### src/rtl/conv_mac_acc.sv
// conv_mac_acc: multiply-accumulate stage for one convolution window.
// Each accepted activation/weight tap is multiplied and summed. After KERNEL_SIZE taps
// the window result moves into a valid/ready output register.
// Optional feature: define CONV_MAC_RELU_EN to clamp negative window results to zero
// as they are written into the output register.
module conv_mac_acc #(
  parameter int DATA_BW     = 8,
  parameter int WEIGHT_BW   = 8,
  parameter int KERNEL_SIZE = 9,
  parameter int ACC_BW      = 20,
  localparam int TAP_BW     = $clog2(KERNEL_SIZE)
) (
  input  logic                        clk,
  input  logic                        rst,
  input  logic                        i_valid,
  input  logic signed [DATA_BW-1:0]   i_x,
  input  logic signed [WEIGHT_BW-1:0] i_w,
  input  logic                        i_clear,
  output logic                        o_ready,
  output logic                        o_valid,
  output logic signed [ACC_BW-1:0]    o_acc,
  input  logic                        i_ready,
  output logic [TAP_BW-1:0]           o_tap
);

  localparam int PROD_BW = DATA_BW + WEIGHT_BW;
  localparam logic [TAP_BW-1:0] LAST_TAP = TAP_BW'(KERNEL_SIZE - 1);

  logic signed [ACC_BW-1:0] acc_q, acc_d;
  logic signed [ACC_BW-1:0] oacc_q, oacc_d;
  logic [TAP_BW-1:0]        tap_q, tap_d;
  logic                     valid_q, valid_d;

  logic signed [PROD_BW-1:0] prod;
  logic signed [ACC_BW-1:0]  prod_ext;
  logic signed [ACC_BW-1:0]  sum;
  logic signed [ACC_BW-1:0]  result;
  logic                      acc_en;

  // Only the final tap has to wait for room in the output register.
  assign o_ready = (tap_q != LAST_TAP) || !valid_q || i_ready;
  assign acc_en  = i_valid && o_ready;

  assign o_valid = valid_q;
  assign o_acc   = oacc_q;
  assign o_tap   = tap_q;

  // Full-precision signed product, sign-extended to accumulator width.
  always_comb begin
    prod     = i_x * i_w;
    prod_ext = {{(ACC_BW - PROD_BW){prod[PROD_BW-1]}}, prod};
    sum      = (tap_q == '0) ? prod_ext : acc_q + prod_ext;
`ifdef CONV_MAC_RELU_EN
    result   = sum[ACC_BW-1] ? '0 : sum;
`else
    result   = sum;
`endif
  end

  // Next state: output handshake first, then clear or tap acceptance.
  always_comb begin
    acc_d   = acc_q;
    tap_d   = tap_q;
    oacc_d  = oacc_q;
    valid_d = valid_q;
    if (valid_q && i_ready) begin
      valid_d = 1'b0;
    end
    if (i_clear) begin
      acc_d = '0;
      tap_d = '0;
    end else if (acc_en) begin
      if (tap_q == LAST_TAP) begin
        oacc_d  = result;
        valid_d = 1'b1;
        acc_d   = '0;
        tap_d   = '0;
      end else begin
        acc_d = sum;
        tap_d = tap_q + TAP_BW'(1);
      end
    end
  end

  // State registers with synchronous reset that drops any partial sum or held result.
  always_ff @(posedge clk) begin
    if (rst) begin
      acc_q   <= '0;
      tap_q   <= '0;
      oacc_q  <= '0;
      valid_q <= 1'b0;
    end else begin
      acc_q   <= acc_d;
      tap_q   <= tap_d;
      oacc_q  <= oacc_d;
      valid_q <= valid_d;
    end
  end

endmodule

### config.mk
export PLATFORM = ihp-sg13g2
export DESIGN_NAME = conv_mac_acc
export DESIGN_NICKNAME = d
export VERILOG_FILES = /design/src/rtl/conv_mac_acc.sv
export SDC_FILE = /design/constraint.sdc
export NUM_CORES = 1
export LEC_CHECK = 0
export ABC_AREA = 1
export BUFFER_PORTS_ARGS = -buffer_cell sg13g2_buf_2
export CAP_MARGIN = 40
export CORE_ASPECT_RATIO = 0.9
export CORE_MARGIN = 18
export CORE_UTILIZATION = 63
export CTS_CLUSTER_SIZE = 6
export DETAILED_ROUTE_END_ITERATION = 12
export MAX_ROUTING_LAYER = Metal4
export PLACE_DENSITY_LB_ADDON = 0.12
export REMOVE_ABC_BUFFERS = 1
export SYNTH_ARGS = -nofsm -noshare
export SYNTH_HDL_FRONTEND = slang
export SYNTH_SLANG_ARGS = --single-unit
### constraint.sdc
create_clock -name clk -period 3.9 [get_ports clk]
set_input_delay 0 -clock clk [delete_from_list [all_inputs] [get_ports clk]]
set_output_delay 0 -clock clk [all_outputs]
set_load 0.1 [all_outputs]
==> metrics.yaml, run 1 <==
finish:
  stdcell_count: 1004
  final_area_um2: 10800
  multi_input_area_um2: 6870
  n_antenna_cell: 0
  nNetsFinal: 1024
  seqCellArea_um2: 2200
  fill_cells: 814
  fin_util: 0.693
  area_growth_pct: 6.15
  drive_above_1_share: 0.118
synth:
  synth_seq_cells: 45
  synth_most_common_cell: "nand2_1"
  yosys-top-cells-count: "179 x nand2_1, 102 x inv_1, 88 x a21oi_1"
  synth-seq-area-share: 0.216
  synth_top_area_share: 0.216
  ys.warnings.count: 1
  synth_cells: 901
  yosysTopAreaCell: "dfrbpq_1"
  avgSynthCellArea_um2: 11.3
  yosysUniqueCellTypes: 30
  syn_area_um2: 10200
  synth-main-ff-cell: "dfrbpq_1"
  synthTopCellsByArea: "dfrbpq_1 22%, nand2_1 13%, xnor2_1 12%, a21oi_1 7.8%, nand3_1 6.0%"
global_route:
  grt_usage: 0.132
  antenna_found_initial: 0
  gr-total-overflow: 0
  grt_max_degree: 9
  grt_pass1_vias: 5585
  grt_pass1_wl_um: 31100
clock_tree:
  path_clk_slew_ps: 50
  cts_root_buf: "buf_4"
  cts_max_path_buffers: 2
  clkSinkCount: 45
  clkLatencyLatePin_ps: 230
  htree_levels: 3
  cts_tree: "built"
  cts_made_buffers: 9
  cts_hold_buf: 3
  post_cts_resized: 0
  cts_setup_buffers: 0
sta:
  fin_worst_skew_ps: 8.50
  tightest_slew_ps: 580
  setup_violations: 0
  rsz0062_at_grt: "false"
  relSlewSlack: 0.769
  fin_tns_setup_ps: 0
  fin_crit_sh: 0.857
  period_needed_ps: 3340
  final_max_slew_viol_count: 0
  fmax_ghz: 0.299
  drv_fanout: 0
  hold_viol: 0
placed_design:
  dp_cells: 989
  port_buffers: 46
  routabilityCongestion: 0.552
  postPlaceCellArea_um2: 10600
  hpwlAfterDp_um: 15200
setup_path:
  cp.arrival_ps: 3450
  crit_path_top_delay_cell: "buf_1"
  critical_path_class: "input port to flip-flop"
  cp_common_cell: "nand2_2"
  rr_worst_depth: 35
  crit_fanout: 8
  cp.required_ps: 4010
  startpoint_type: "input port"
  max_stage_delay_ps: 200
  crit_path_end_kind: "flip-flop"
drt:
  wl_per_cell_um: 17.9
  route.detailed.drc: 0
  drtPass1Iterations: 5
  drt-total-wl_um: 18000
  antenna_left: 0
  dr_total_vias: 5654
  viasPerCell: 5.63
  first_iter_violations: 360
power_and_ir_drop:
  p_total_uw: 2470
  ir_drop_mv: 4.61
  power_density_nw_per_um2: 228
  p_leak_uw: 0.348
die:
  die_y_um: 157
  io_pins: 47
  num_rows: 31
  dieArea_um2: 26700
  tap_cells: 0
  coreArea_um2: 15600
  fp.dieW_um: 170
  start_util: 0.652
worst_hold_path:
  hold_path_class: "input port to flip-flop"
  holdPathStages: 4
run_status:
  run_status: "finished clean"
flow_run:
  max_cap_violations: 0
==> worst max-delay path: cells and delay by family <==
| kind | cells | cell delay [ps] |
|---|---|---|
| xor+xnor | 4 | 610 |
| simple gates | 23 | 1900 |
| buf+inv | 5 | 400 |
| compound gates | 5 | 520 |
==> stage by stage <==
step	hold WS, ps	setup WS (ps)
finish	67.7	558
global route	72.7	163
CTS	54.2	622
detailed placement	133	382
global placement	130	596
floorplan	52.7	454
==> per-layer routing <==
layer | track usage | routed length (µm)
Metal2 | 0.256 | 10400
Metal3 | 0.137 | 6910
Metal4 | 0 | 729
Metal5 | - | 0
==> state kept, by name, indices dropped and copies added, names as in the netlist <==
signal,flops
o_tap,4
o_valid,1
acc_q,20
o_acc,20
==> logic make-up (layout without fill, tap and decap cells) <==
group,after synthesis,in the layout,synth area share
other,1,45,0.000711
AO/OA/AOI/OAI,153,153,0.142
flip-flops,45,45,0.216
buffers and inverters,138,197,0.110
AND/OR/NAND/NOR,446,446,0.364
XOR/XNOR,118,118,0.168
==> where the power goes <==
| group | internal (µW) | switching [µW] |
|---|---|---|
| Sequential | 671 | 17.9 |
| Combinational | 654 | 937 |
| Clock | 87.3 | 106 |
| Total | 1410 | 1060 |
==> final cells by class <==
cell class	count	area share
sequential	45	0.204
multi-input combinational	717	0.635
clock inverter	3	0.00151
tie	45	0.0302
inverter	106	0.0550
clock buffer	9	0.0121
timing repair buffer	79	0.0632
==> cells in the final DEF (no fill, tap or decap) <==
cell type      count
xor2_1            32
inv_8              1
xnor2_1           86
nor2_2             5
inv_2              3
nand2_1          179
and2_1             8
nor2_1            71
a21oi_1           88
a22oi_1            5
tiehi             45
nand3b_1           3
nand3_1           68
nand2b_2           1
nand2b_1          34
buf_4              9
a21oi_2            4
nand4_1            1
a21o_1             9
or2_1              1
nand2_2           49
dlygate4sd3_1      3
buf_1             30
buf_2             46
nor2b_1           18
inv_1            105
dfrbpq_1          45
nor3_1             8
o21ai_1           47
==> final timing paths <==
kind              startpoint  slack, ps   endpoint
setup / recovery      i_x[2]        560  acc_q[19]
hold / removal       i_valid         70   o_tap[0]
setup reg to reg    acc_q[1]        870  acc_q[19]
hold reg to reg     o_acc[0]        290   o_acc[0]
Note: power is estimated with default switching activity, not from simulation.
==> run 2, diff against run 1 <==
- CORE_UTILIZATION: 63 -> 37
==> run 2 against run 1 <==
  * Final cell count decreased by 0.20%
  * Core utilization decreased by 29 points
  * Critical path depth decreased by 4
  * Power increased by 2.6%
  * Cell area increased by 0.45%
  * Combinational power about the same
  * Register-to-register slack improved by 70 ps
  * Clock skew decreased by 5.3 ps
  * Sequential power about the same
  * Die area increased by 53%
  * Critical path type unchanged
==> metrics.yaml, run 2 (same netlist as run 1, synthesis figures left out) <==
power_and_ir_drop:
  p_leak_uw: 1.04  # +200%
  power_density_nw_per_um2: 233  # +2.1%
  power.switching_uw: 1040  # -2.2%
  p_seq_frac: 0.272  # -0.006
  p_comb_frac: 0.613  # -0.030
  ir_drop_mv: 25.7  # +460%
  p_int_uw: 1500  # +6.1%
  clockPowerShare: 0.114  # +0.036
  p_sw_frac: 0.409  # -0.0200
global_route:
  gr-total-overflow: 0  # unchanged
  antenna_found_initial: 0  # unchanged
  grt_pass1_vias: 5407  # -3.2%
  grt_usage: 0.0841  # -0.0475
  grt_pass1_wl_um: 29600  # -4.6%
  grt_max_degree: 9  # unchanged
sta:
  rsz0062_at_grt: "false"
  hold_viol: 0  # unchanged
  fin_worst_skew_ps: 3.20  # -5.30 ps
  period_needed_ps: 3310  # -36.5 ps
  fin_tns_setup_ps: 0  # unchanged
  setup_ws_ps: 595  # +36.5 ps
  fmax_ghz: 0.303  # +1.1%
  tightest_slew_ps: 445  # -135 ps
  relSlewSlack: 0.823  # +0.0538
  final_max_slew_viol_count: 0  # unchanged
  hold-worst-slack_ps: 38.5  # -29.3 ps
  setup_violations: 0  # unchanged
  fin_crit_sh: 0.848  # -0.00935
  drv_fanout: 0  # unchanged
setup_path:
  crit_path_end_kind: "flip-flop"
  cp_common_cell: "nand3_1"
  cp.arrival_ps: 3360  # -90 ps
  critical_path_class: "input port to flip-flop"
  crit_path_top_delay_cell: "xnor2_1"
  cp.required_ps: 3950  # -60 ps
  startpoint_type: "input port"
  max_stage_delay_ps: 190  # about the same
  crit_fanout: 6  # -2
drt:
  dr_total_vias: 5277  # -6.7%
  viasPerCell: 5.27  # -6.5%
  wl_per_cell_um: 17.8  # -0.62%
  first_iter_violations: 151  # -58%
  route.detailed.drc: 0  # unchanged
  drt-total-wl_um: 17900  # -0.82%
  antenna_left: 0  # unchanged
  drtPass1Iterations: 4  # -1
clock_tree:
  htree_levels: 3  # unchanged
  path_clk_slew_ps: 30  # -20 ps
  cts_made_buffers: 9  # unchanged
  cts_setup_buffers: 0  # unchanged
  clkLatencyLatePin_ps: 170  # -60 ps
  cts_max_path_buffers: 2  # unchanged
  clkSinkCount: 45  # unchanged
  cts_tree: "built"
  cts_root_buf: "buf_8"
placed_design:
  port_buffers: 46  # unchanged
  routabilityCongestion: 0.555  # +0.54%
  dpl_worst_slack_ps: 432  # +49.4 ps
  hpwlAfterDp_um: 15200  # about the same
die:
  dieArea_um2: 40800  # +53%
  start_util: 0.377  # -0.276
  fp.dieW_um: 211  # +24%
  num_rows: 41  # +32%
  die_y_um: 194  # +23%
  tap_cells: 0  # unchanged
  io_pins: 47  # unchanged
  coreArea_um2: 27100  # +73%
finish:
  nNetsFinal: 1022  # -0.20%
  final_common_cell: "nand2_1"
  area_growth_pct: 6.63
  n_antenna_cell: 0  # unchanged
  fin_util: 0.402  # -0.291
  final_cell_mix: "179 x nand2_1, 105 x inv_1, 88 x a21oi_1"
  drive_above_1_share: 0.118  # +0.000235
flow_run:
  max_cap_violations: 0  # unchanged
run_status:
  run_status: "finished clean"
worst_hold_path:
  hold_path_class: "input port to flip-flop"
-- run 2: metal layers --
| layer | wire (µm) | vias up | part of all wire | global-route usage |
|---|---|---|---|---|
| Metal1 | - | 3022 | - | - |
| Metal3 | 7730 | 35 | 0.43 | 0.0973 |
| Metal4 | 207 | 0 | 0.012 | 0 |
| Metal2 | 9920 | 2220 | 0.56 | 0.151 |
| Metal5 | 0 | - | 0 | - |
-- run 2: power groups by stage --
stage	sequential (µW)	combinational [µW]	clock [µW]
4_1_cts	691	1570	302
2_1_floorplan	694	1310	0
3_3_place_gp	698	1560	0
5_1_grt	695	1770	318
3_5_place_dp	697	1560	0
6_report	691	1560	290
-- run 2: final cells by class --
| type | instances | area [µm²] |
|---|---|---|
| tie cells | 45 | 327 |
| flip-flops and latches | 45 | 2200 |
| repair buffers | 77 | 651 |
| clock inverters | 3 | 16.3 |
| clock buffers | 9 | 212 |
| fillers | 1824 | 16200 |
| inverters | 106 | 595 |
| multi-input cells | 717 | 6870 |
-- run 2: through the flow --
stage | cells | power (µW) | instance area, µm²
global route | 1002 | 2780 | 10900
floorplan | 913 | 2010 | 10000
finish | 1002 | 2540 | 10900
CTS | 1002 | 2560 | 10900
detailed placement | 989 | 2260 | 10600
global placement | 989 | 2260 | 10600
-- run 2: repair_timing --
item | CTS | global route
hold buffers | 1 | 0
gates resized for setup | 0 | 0
hold endpoints to repair | 1 | 0
-- run 2: worst paths after layout --
kind / slack, ps / from / to / depth (start not counted)
worst max-delay path: 590 / i_x[3] / acc_q[19] / 33
worst max register to register: 940 / acc_q[1] / acc_q[19] / 35
worst min register to register: 290 / o_acc[0] / o_acc[0] / 2
worst min-delay path: 40 / i_ready / o_valid / 4
-- run 2: worst max-delay path: cells and delay by family --
kind                   cells  cell delay (ps)
AND/OR/NAND/NOR           25             2300
AO/OA/AOI/OAI              5              610
buffers and inverters      2              250
XOR/XNOR                   1              190
